## src/rtl/serial_alu_ctrl.sv

```systemverilog
// rtl/serial_alu_ctrl.sv - bit-serial ALU with IDLE/SHIFT/DONE control FSM
module serial_alu_ctrl #(
  parameter int WIDTH = 8
) (
  input  logic             clk,
  input  logic             rst,
  input  logic             start,
  input  logic [WIDTH-1:0] A,
  input  logic [WIDTH-1:0] B,
  input  logic [2:0]       S,
  output logic             busy,
  output logic             done,
  output logic [WIDTH-1:0] F,
  output logic             Cout,
  output logic             Z
);

  localparam int CW = (WIDTH > 1) ? $clog2(WIDTH) : 1;
  localparam logic [CW-1:0] LAST_BIT = CW'(WIDTH - 1);

  localparam logic [1:0] IDLE  = 2'd0;
  localparam logic [1:0] SHIFT = 2'd1;
  localparam logic [1:0] DONE  = 2'd2;

  logic [1:0]       r_state;
  logic [WIDTH-1:0] r_a;
  logic [WIDTH-1:0] r_b;
  logic [2:0]       r_s;
  logic [CW-1:0]    r_cnt;
  logic             r_carry;
  logic             r_last;
  logic [WIDTH-1:0] r_res;
  logic [WIDTH-1:0] r_f;
  logic             r_cout;
  logic             r_z;

  logic w_op;
  logic w_bit;
  logic w_cnext;
  logic w_cinit;

  // Carry preload: INC and SUB start with an injected +1, everything else with 0.
  assign w_cinit = (S == 3'b000) || (S == 3'b010);

  // One result bit from the current LSBs of the operand shifters and the carry.
  always_comb begin
    w_op    = 1'b0;
    w_bit   = 1'b0;
    w_cnext = 1'b0;
    if (r_s[2]) begin
      case (r_s[1:0])
        2'b00:   w_bit = r_a[0] & r_b[0];
        2'b01:   w_bit = r_a[0] | r_b[0];
        2'b10:   w_bit = r_a[0] ^ r_b[0];
        default: w_bit = ~r_a[0];
      endcase
    end else if (r_s[1:0] == 2'b00) begin
      w_bit   = r_a[0] ^ r_carry;
      w_cnext = r_a[0] & r_carry;
    end else begin
      case (r_s[1:0])
        2'b01:   w_op = r_b[0];
        2'b10:   w_op = ~r_b[0];
        default: w_op = 1'b1;
      endcase
      w_bit   = r_a[0] ^ w_op ^ r_carry;
      w_cnext = (r_a[0] & w_op) | (r_carry & (r_a[0] ^ w_op));
    end
  end

  // Control FSM, operand shifters and result registers.
  // The extra SHIFT cycle flagged by r_last publishes the assembled result,
  // so the counter never has to count past WIDTH-1.
  always_ff @(posedge clk or posedge rst) begin
    if (rst) begin
      r_state <= IDLE;
      r_a     <= '0;
      r_b     <= '0;
      r_s     <= '0;
      r_cnt   <= '0;
      r_carry <= 1'b0;
      r_last  <= 1'b0;
      r_res   <= '0;
      r_f     <= '0;
      r_cout  <= 1'b0;
      r_z     <= 1'b1;
    end else begin
      case (r_state)
        IDLE: begin
          if (start) begin
            r_a     <= A;
            r_b     <= B;
            r_s     <= S;
            r_cnt   <= '0;
            r_carry <= w_cinit;
            r_last  <= 1'b0;
            r_state <= SHIFT;
          end
        end
        SHIFT: begin
          if (!r_last) begin
            r_a     <= r_a >> 1;
            r_b     <= r_b >> 1;
            r_res   <= {w_bit, r_res[WIDTH-1:1]};
            r_carry <= w_cnext;
            if (r_cnt == LAST_BIT) begin
              r_last <= 1'b1;
            end else begin
              r_cnt <= r_cnt + CW'(1);
            end
          end else begin
            r_f     <= r_res;
            r_cout  <= r_carry;
            r_z     <= (r_res == '0);
            r_last  <= 1'b0;
            r_state <= DONE;
          end
        end
        DONE: begin
          r_cnt   <= '0;
          r_state <= IDLE;
        end
        default: r_state <= IDLE;
      endcase
    end
  end

  assign busy = (r_state != IDLE);
  assign done = (r_state == DONE);
  assign F    = r_f;
  assign Cout = r_cout;
  assign Z    = r_z;

endmodule
```

## config.mk

```make
export PLATFORM = asap7
export DESIGN_NAME = serial_alu_ctrl
export DESIGN_NICKNAME = d
export VERILOG_FILES = /design/src/rtl/serial_alu_ctrl.sv
export SDC_FILE = /design/constraint.sdc
export NUM_CORES = 1
export LEC_CHECK = 0
export BUFFER_PORTS_ARGS = -buffer_cell BUFx3_ASAP7_75t_R
export CAP_MARGIN = 20
export CORE_UTILIZATION = 46
export CORNER = WC
export DETAILED_ROUTE_END_ITERATION = 7
export HOLD_SLACK_MARGIN = 6.0
export MAX_ROUTING_LAYER = M5
export PLACE_DENSITY = 0.79
export SYNTH_ARGS = -nofsm -noshare
export SYNTH_HDL_FRONTEND = slang
export SYNTH_SLANG_ARGS = --single-unit
```

## constraint.sdc

```tcl
# times in ps, capacitances in fF
create_clock -name clk -period 1110 [get_ports clk]
set_input_delay 277.5 -clock clk [delete_from_list [all_inputs] [get_ports clk]]
set_output_delay 277.5 -clock clk [all_outputs]
set_load 10 [all_outputs]
```

* Word-level counts from Yosys, hierarchy flattened
Index checks and enable logic that the tools add are counted.
** Word-level totals
- Register bits :: 44
- Input bits :: 22
- Word-level logic and storage cells :: 78
** Operators by class
- Add/sub/neg operators :: 1
- Equal/unequal tests :: 10
- Multiplexer cells :: 28
- Bitwise logic cells :: 13
- Reductions and logical operators :: 15
** Operators with widths (count)
- $mux 8 :: 4
- $pmux 8 s2 :: 2
- $mux 1 :: 11
- $reduce_and 2->1 :: 5
- $mux 3 :: 3
- $pmux 3 s3 :: 1
- $logic_not 8->1 :: 1
- $ne 2x2->1 const B :: 4
- $pmux 1 s2 :: 3
- $and 1x1->1 :: 4
- $eq 2x1->1 const B :: 2
- $eq 2x2->1 const B :: 2
- $logic_not 2->1 :: 2
- $mux 2 :: 2
- $pmux 2 s2 :: 1
- $reduce_and 4->1 :: 1
- $reduce_bool 2->1 :: 2
- $xor 1x1->1 :: 4
- $add 3x1->3 const B :: 1
- $eq 3x2->1 const B :: 1
- $eq 3x3->1 const B :: 1
- $logic_not 3->1 :: 1
- $not 1->1 :: 3
- $pmux 1 s3 :: 1
- 4 further kinds :: 5

* Longest topological paths before layout
Gate-level depths: netlist of the first run.
- Word-level depth :: 11
- Depth in mapped cells :: 8
- Mapped depth without buffers :: 6

* Least setup slack after synthesis of the first run
OpenSTA, ideal clock, no wires.
- Kind :: reg2out
- Start point :: register r_state[1]
- End point :: output port done
- Arrival :: 281.9 ps
- Required time :: 832.5 ps
- Slack :: 550.6 ps
- Stages on the path, launching flop included :: 5
- Path through :: DFFASRHQNx1 > BUFx6f > INVx1 > BUFx2 > AND2x2
** On the way
- Cells in the longest elaborated chain, start to end :: 1
** RTL lines
- start, declared :: line 25 : logic [1:0] r_state;
- start signal, assigned :: line 76 : r_state <= IDLE;
- start signal, assigned :: line 97 : r_state <= SHIFT;
- start signal, assigned :: line 116 : r_state <= DONE;
- $eq 2x2->1 :: line 129 : assign done = (r_state == DONE);
- end, declared :: line 12 : output logic done,
Every way passes these cells.

* Final worst setup path of the first run
Same ends and word-level chain as after synthesis.

==> impl_metrics.toml, run 1 <==
[placed_design]
dpl.hpwl_um = 401
pre_cts_ws_ps = 499
io_buffers = 33
gp_congestion = 0.557

[power]
p_leak_nw = 328
power_mw = 0.220
ir_worst_vdd_mv = 1.32
pwr_density_cell_mw_per_mm2 = 5630

[cts]
clockBufferDepth = 2
cts_made_buffers = 5
cts_setup_buffers = 0
cts-resized-gates = 0
cts_root_buf = "BUFx2"
path_clk_slew_ps = 58
cts.sink_count = 44
cts.htree.levels = 2
worst_skew_pair.late_latency_ps = 83
tritoncts = "built"
postCtsHoldBufs = 0

[layout]
n_antenna_cell = 0
nFillCells = 352
final_nets = 316
synthToLayoutAreaGrowth_pct = 19.3
drive_gt1_share_pct = 29.3

[floorplanning]
coreArea_um2 = 67.8
initial_core_util_pct = 48.3
ios = 34
rows = 30
die_h_um = 10.4
dieWidth_um = 10.4
die_area_um2 = 109

[route]
vias = 2169
vias_per_cell = 6.13
drc = 0
drtAntennaViolNets = 0
totalWireLength_um = 540
drt-initial-drc-count = 53
wl_per_cell_um = 1.53
drtPass1Iterations = 4

[worst_hold_path]
hold_path_class = "reg -> reg"

[synthesis]
ys_warn_count = 1
synth-main-ff-cell = "DFFASRHQNx1"
async_flop_share_pct = 100
yosysMostFrequentCell = "DFFASRHQNx1"
synth-seq-cells = 44
yosys.area.top_type = "DFFASRHQNx1"
netlist_instances = 220
synth_cell_types = 29
synth_area_per_cell_um2 = 0.149
ys_seq_area_share_pct = 51.0
synthTopCellsByArea = "DFFASRHQNx1, AOI21x1, OA211x2"
synth_top_cells_by_count = "DFFASRHQNx1, INVx1, AOI21x1"
synth_area_um2 = 32.7
synth_top_cell_area_share_pct = 51.0

[sta]
period_minus_slack_ps = 715
holdWs_ps = 80.6
worst_pin_slew_ps = 267
finalSetupTns_ps = 0
clock_skew_ps = 9.42
clock.fmax_ghz = 1.40
finalHoldViolations = 0
rsz0062_at_grt = "no"
timing.final.ws_setup_ps = 395
final_max_slew_viol_count = 0
period_share_pct = 64.4
relSlewSlack_pct = 16.7
setup_viol = 0

[critical_path]
critPathLaunch = "r_state[1]"
path_class = "reg -> out"
cp-end-kind = "output pin"
crit_arrival_ps = 437
cp-start-kind = "register"
r2r_cells = 6
timing.rr.end = "r_b[0]"
crit_path_end = "done"
reg2reg_slack_ps = 573
critPathRequiredTime_ps = 833
reg2reg_from = "r_state[1]"
worstPathMaxFanout = 17

[grt]
overflow = 0
first_global_vias = 2126
grt_util_all_layers_pct = 8.36
grt_pass1_wl_um = 921
grt_max_degree = 24

[status]
status = "finished clean"

[run]
maxCapViolations = 0
-- metrics by stage --
| step | util [%] | std cells | instance area (µm²) |
|---|---|---|---|
| after floorplan | - | 263 | 34.6 |
| after global placement | 56.4 | 346 | 38.3 |
| after detailed placement | 56.4 | 346 | 38.3 |
| after CTS | 57.6 | 354 | 39.0 |
| after global routing | 57.6 | 354 | 39.0 |
| final | 57.6 | 354 | 39.0 |
-- layer usage --
| layer | wire length, µm | vias up | share of wire [%] | GRT usage, % |
|---|---|---|---|---|
| M1 | - | 838 | - | - |
| M2 | 200 | 1193 | 37 | 14.0 |
| M3 | 275 | 119 | 51 | 13.0 |
| M4 | 43 | 19 | 8.0 | 2.18 |
| M5 | 20 | 0 | 3.7 | 2.19 |
| M6 | 0 | 0 | 0 | - |
| M7 | 0 | - | 0 | - |
-- state kept, by name (all words and copies together) (netlist names) --
| signal | flops |
|---|---|
| r_last | 1 |
| r_a | 8 |
| r_carry | 1 |
| r_cnt | 3 |
| F | 8 |
| r_s | 3 |
| r_state | 2 |
| r_res | 8 |
| Cout | 1 |
| r_b | 8 |
| Z | 1 |
-- layout by cell type, fill, tap and decap left out --
master	synthesis	final
AND2x2	4	4
MAJx2	1	1
AND5x1	1	1
AOI22x1	1	1
OR2x2	1	1
TIEHIx1	1	44
BUFx8	0	2
DFFASRHQNx1	44	44
AO22x1	2	2
INVx1	37	36
INVx5	1	1
OR4x1	3	3
OAI21x1	2	2
NOR2x1	2	2
AND2x6	1	1
AND4x1	2	2
AOI211x1	1	1
OA211x2	17	17
OR3x1	19	19
OA21x2	15	15
OR2x6	1	1
NAND2x2	1	1
FAx1	1	1
AO21x1	3	3
INVx3	0	1
AND3x1	11	11
INVx2	0	1
BUFx3	0	33
BUFx2	10	7
NAND2x1	12	12
AOI21x1	24	24
-- worst max-delay path: stages, from the launching register on --
cell         delay [ps]
DFFASRHQNx1         144
INVx1               109
AND2x2               54
BUFx3                46
-- how the worst min path moves through the flow --
stage	cells past startpoint	slack [ps]	from	to
2_1_floorplan	1	79	r_a[4]	r_a[4]
3_3_place_gp	1	82	r_a[4]	r_a[4]
3_5_place_dp	1	82	r_a[4]	r_a[4]
4_1_cts	1	81	r_a[4]	r_a[4]
5_1_grt	1	85	r_a[5]	r_a[5]
6_report	1	81	r_a[4]	r_a[4]
-- where the power goes --
part           total (mW)  internal (mW)  switching [mW]
Sequential         0.0806         0.0645          0.0159
Combinational       0.119         0.0535          0.0653
Clock              0.0201        0.00867          0.0114
Total               0.220          0.127          0.0927
-- cell families after synthesis --
kind of cell               synth area share [%]
and+or+nand+nor                            16.5
adders and majority gates                  1.02
other                                     0.134
AOI/OAI and AO/OA                          22.6
buffers and inverters                      8.73
DFF                                        51.0
-- final cells by class --
| type | instances | area, µm² | share of cell area, % |
|---|---|---|---|
| Tap cell | 60 | 1.75 | 4.48 |
| Clock buffer | 7 | 0.714 | 1.83 |
| Timing Repair Buffer | 35 | 3.03 | 7.77 |
| Sequential cell | 44 | 16.7 | 42.7 |
| Multi-Input combinational cell | 125 | 13.1 | 33.6 |
| Tie cell | 44 | 1.92 | 4.93 |
| Inverter | 38 | 1.74 | 4.44 |
| Clock inverter | 1 | 0.0729 | 0.187 |
Note: power is estimated with default switching activity, not from simulation.
==> run 2, diff against run 1 <==
--- a/config.mk
+++ b/config.mk
@@ -5,6 +5,7 @@
 export SDC_FILE = /design/constraint.sdc
 export NUM_CORES = 1
 export LEC_CHECK = 0
+export ABC_AREA = 1
 export BUFFER_PORTS_ARGS = -buffer_cell BUFx3_ASAP7_75t_R
 export CAP_MARGIN = 20
 export CORE_UTILIZATION = 46
@@ -12,7 +13,7 @@
 export DETAILED_ROUTE_END_ITERATION = 7
 export HOLD_SLACK_MARGIN = 6.0
 export MAX_ROUTING_LAYER = M5
-export PLACE_DENSITY = 0.79
+export PLACE_DENSITY = 0.81
 export SYNTH_ARGS = -nofsm -noshare
 export SYNTH_HDL_FRONTEND = slang
 export SYNTH_SLANG_ARGS = --single-unit
==> constraint.sdc (replaced) <==
# times in ps, capacitances in fF
create_clock -name clk -period 640 [get_ports clk]
set_input_delay 160 -clock clk [delete_from_list [all_inputs] [get_ports clk]]
set_output_delay 160 -clock clk [all_outputs]
set_load 10 [all_outputs]
==> run 2 against run 1 <==
Via count decreased by 1.8%. Wire length decreased by 6.3%. Area after synthesis increased by 8.7%. Power increased by 48%. Hold slack got worse by 0.098 ps. Global-route usage decreased by 0.46 points. Utilization decreased by 2.3 points. Sequential cell count unchanged.
==> impl_metrics.toml, run 2 <==
[status]
status = "finished clean"

[cts]
tritoncts = "built"
cts_root_buf = "BUFx2"
cts.htree.levels = 2
postCtsHoldBufs = 0
clockBufferDepth = 2
cts.sink_count = 44
cts-resized-gates = 0
cts_made_buffers = 5
cts_setup_buffers = 0
path_clk_slew_ps = 61
worst_skew_pair.late_latency_ps = 80

[grt]
grt_max_degree = 33
overflow = 0
grt_pass1_wl_um = 914
grt_util_all_layers_pct = 7.90
first_global_vias = 2085

[floorplanning]
ios = 34
rows = 32
die_h_um = 10.8
coreArea_um2 = 75.6
die_area_um2 = 116
dieWidth_um = 10.8
initial_core_util_pct = 47.0

[route]
vias = 2131
totalWireLength_um = 506
m4RoutedLength_um = 35
drtPass1Iterations = 2
wl_per_cell_um = 1.34
drtAntennaViolNets = 0
drc = 0
wl_m3_um = 256
m2_length_um = 198
vias_per_cell = 5.62
drt-initial-drc-count = 73

[synthesis]
synth_top_cell_area_share_pct = 46.9
synth-seq-cells = 44
yosysMostFrequentCell = "DFFASRHQNx1"
async_flop_share_pct = 100
synthTopCellsByArea = "DFFASRHQNx1, OAI21x1, NAND2x1"
netlist_instances = 240
synth_area_per_cell_um2 = 0.148
ys_seq_area_share_pct = 46.9
synth_cell_types = 27
ys_warn_count = 1
synth_area_um2 = 35.6
synth-main-ff-cell = "DFFASRHQNx1"
yosys.area.top_type = "DFFASRHQNx1"
synth_top_cells_by_count = "DFFASRHQNx1, NAND2x1, OAI21x1"

[placed_design]
placed_cells = 371
post_dp_cell_area_um2 = 41.0
dpl.hpwl_um = 396
gp_congestion = 0.556
io_buffers = 33

[sta]
finalSetupTns_ps = 0
finalHoldViolations = 0
worst_pin_slew_ps = 254
period_minus_slack_ps = 526
relSlewSlack_pct = 20.7
holdWs_ps = 80.5
final_max_slew_viol_count = 0
rsz0062_at_grt = "no"
clock_skew_ps = 8.63
clock.fmax_ghz = 1.90
setup_viol = 0
period_share_pct = 82.1

[critical_path]
max_stage_delay_ps = 162
crit_chain = "INVx2 > NOR2x1 > BUFx3"
path_class = "reg -> out"
critPathRequiredTime_ps = 480
worstPathMaxFanout = 7
cp-end-kind = "output pin"
cp-start-kind = "register"
slowest_stage = "DFFASRHQNx1"
crit_arrival_ps = 366

[power]
power_mw = 0.325
ir_worst_vdd_mv = 2.04
pwr_density_cell_mw_per_mm2 = 7770
p_leak_nw = 380

[layout]
n_antenna_cell = 0
layout_common_cells = "DFFASRHQNx1, TIEHIx1, NAND2x1, OAI21x1, BUFx3"
final_cells = 379
finalInstanceArea_um2 = 41.8
synthToLayoutAreaGrowth_pct = 17.5
final_nets = 337
drive_gt1_share_pct = 17.8

[run]
maxCapViolations = 0

[worst_hold_path]
hold_path_class = "reg -> reg"
## run 2: where the power goes
group / internal [mW] / switching, mW / total, mW
logic: 0.0611 / 0.106 / 0.167
clock network: 0.0151 / 0.0199 / 0.0349
registers: 0.0946 / 0.0275 / 0.122
## run 2: per-layer routing
metal	up-vias	GRT usage, %	part of all wire [%]
M7	-	-	0
M6	0	-	0
M5	0	1.59	3.2
M4	16	2.03	6.9
M3	82	12.7	51
M2	1167	13.3	39
M1	866	-	-
## run 2: cell families after synthesis
logic type                 synth area share (%)
other                                     0.123
AOI/OAI and AO/OA                          23.0
adders and majority gates                 0.574
and+or+nand+nor                            21.7
DFF                                        46.9
buffers and inverters                      7.75
## run 2: area by class of cell
cell class,count,area (µm²)
Inverter,30,1.39
Multi-Input combinational cell,154,16.1
Sequential cell,44,16.7
Clock inverter,1,0.0729
Timing Repair Buffer,35,3.05
Clock buffer,7,0.714
Tap cell,64,1.87
Fill cell,386,33.8
Tie cell,44,1.92
## run 2: worst paths after layout
path / from / to / slack, ps / depth (start not counted)
min in group asynchronous: rst / Cout / 111 / 2
worst max register to register: r_state[0] / r_a[2] / 127 / 7
worst min-delay path: r_res[3] / r_res[2] / 81 / 1
max in group asynchronous: rst / r_cnt[1] / 390 / 3
worst max-delay path: r_state[0] / done / 114 / 3
worst min register to register: r_res[3] / r_res[2] / 81 / 1
## run 2: critical path: cells and delay by family, from the launching register on
kind                   cells  cell delay (ps)
flip-flops                 1              162
buffers and inverters      2               97
AND/OR/NAND/NOR            1               27
## run 2: stage by stage
stage | worst slack (ps) | utilization (%)
3_5_place_dp | 135 | 54.2
2_1_floorplan | 209 | -
3_3_place_gp | 145 | 54.2
5_1_grt | 96.9 | 55.3
4_1_cts | 110 | 55.3
6_report | 114 | 55.3
==> run 3, diff against run 2 <==
==> constraint.sdc (replaced) <==
# times in ps, capacitances in fF
create_clock -name clk -period 475 [get_ports clk]
set_input_delay 118.75 -clock clk [delete_from_list [all_inputs] [get_ports clk]]
set_output_delay 118.75 -clock clk [all_outputs]
set_load 10 [all_outputs]
==> run 3 against run 2 <==
Critical path depth is 4 higher. Wire length is 7.1% higher. Cell area is 0.59% higher. Clock power is 21% higher. Register-to-register slack worse by 96 ps. Sequential power is 34% higher. First-iteration DRC count is 12% lower. Global-route usage is 0.43 points higher. Combinational power is 38% higher. Sequential share of layout area is 0.24 points lower. Power is 34% higher. Hold slack worse by 34 ps. Critical path type is now reg -> reg.
==> impl_metrics.toml, run 3 (synthesis gave the netlist of run 2 again) <==
[status]
status = "finished clean"

[worst_hold_path]
hold_start = "A[7]"
worstHoldPathCells = 3
hold_path_class = "in -> reg"
hold_path_end = "r_a[7]"

[placed_design]
gp_congestion = 0.553
pre_cts_ws_ps = 24.9
dpl.hpwl_um = 416
io_buffers = 33

[cts]
cts.sink_count = 44
worst_skew_pair.late_latency_ps = 85
path_clk_slew_ps = 65
cts.htree.levels = 2
cts_made_buffers = 5
cts_root_buf = "BUFx2"
clockBufferDepth = 2
postCtsHoldBufs = 0
tritoncts = "built"

[grt]
grt_max_degree = 30
grt_pass1_wl_um = 953
grt_util_all_layers_pct = 8.33
overflow = 0
first_global_vias = 2177

[layout]
nFillCells = 418
n_antenna_cell = 0
layout_common_cells = "DFFASRHQNx1, TIEHIx1, NAND2x1, OAI21x1, BUFx3"
final_util_pct = 55.6
final_nets = 342
synthToLayoutAreaGrowth_pct = 18.2
drive_gt1_share_pct = 19.1

[floorplanning]
ios = 34
die_area_um2 = 116
coreArea_um2 = 75.6
die_h_um = 10.8
dieWidth_um = 10.8
initial_core_util_pct = 47.0
rows = 32

[route]
drt-initial-drc-count = 64
drtPass1Iterations = 2
drtAntennaViolNets = 0
vias_per_cell = 5.76
drc = 0
vias = 2213
wl_per_cell_um = 1.41
totalWireLength_um = 542

[critical_path]
timing.rr.end = "r_a[3]"
path_class = "reg -> reg"
worstPathMaxFanout = 29
r2r_cells = 7
crit_arrival_ps = 497
critPathRequiredTime_ps = 529
reg2reg_from = "r_state[1]"
cp-start-kind = "register"
cp-end-kind = "register"
reg2reg_slack_ps = 31

[sta]
setup_viol = 0
worst_pin_slew_ps = 159
final_max_slew_viol_count = 0
period_minus_slack_ps = 444
finalSetupTns_ps = 0
relSlewSlack_pct = 50.4
timing.final.ws_setup_ps = 31.4
clock.fmax_ghz = 2.25
finalHoldViolations = 0
rsz0062_at_grt = "no"
clock_skew_ps = 9.56
period_share_pct = 93.4

[power]
ir_worst_vdd_mv = 2.68
pwr_density_cell_mw_per_mm2 = 10300
p_leak_nw = 385
power_mw = 0.435

[run]
maxCapViolations = 0
[run 3: where the power goes]
| group | leakage, nW | internal, mW | switching (mW) |
|---|---|---|---|
| logic | 281 | 0.0829 | 0.147 |
| registers | 95.0 | 0.127 | 0.0351 |
| clock network | 9.31 | 0.0116 | 0.0307 |
[run 3: how the worst max path moves through the flow]
| stage | cells past startpoint | from | slack, ps | end |
|---|---|---|---|---|
| 6_report | 7 | r_state[1] | 31 | r_a[3] |
| 5_1_grt | 7 | r_state[1] | 8 | r_a[3] |
| 4_1_cts | 2 | r_state[1] | 28 | busy |
| 3_5_place_dp | 6 | r_state[1] | 25 | r_b[3] |
| 3_3_place_gp | 6 | r_state[1] | 37 | r_a[6] |
| 2_1_floorplan | 8 | r_state[1] | 51 | r_b[0] |
[run 3: per-stage QoR]
step	instances	hold WS (ps)	area (µm²)
3_5_place_dp	374	85.0	41.2
3_3_place_gp	374	83.5	41.2
6_report	384	46.0	42.0
2_1_floorplan	283	79.0	37.4
5_1_grt	384	36.5	42.0
4_1_cts	384	43.3	42.0
[run 3: repair_timing]
item	CTS	global route
resized for setup	0	0
setup endpoints to repair	1	0
endpoints found under the hold margin	0	0
setup buffers	2	0
[run 3: final cells by class]
class | count | area, µm² | area share, %
clock buffer | 5 | 0.365 | 0.867
clock inverter | 3 | 0.277 | 0.659
inverter | 30 | 1.39 | 3.30
multi-input combinational | 154 | 16.1 | 38.3
sequential | 44 | 16.7 | 39.7
tap | 64 | 1.87 | 4.44
tie | 44 | 1.92 | 4.58
timing repair buffer | 40 | 3.44 | 8.19
[run 3: per-layer routing]
metal / GRT usage [%] / share of wire, % / vias to the layer above / routed length (µm)
M1: - / - / 876 / -
M2: 13.6 / 36 / 1222 / 194
M3: 13.6 / 53 / 98 / 288
M4: 2.21 / 7.7 / 17 / 42
M5: 1.70 / 3.1 / 0 / 17
M6: - / 0 / 0 / 0
M7: - / 0 / - / 0
[run 3: critical path, stage by stage (launching register included)]
cell	delay, ps
DFFASRHQNx1	124
BUFx2	52
NAND2x2	21
NOR2x2	37
NOR2x2	41
INVx3	79
NAND2x1	35
OAI21x1	18
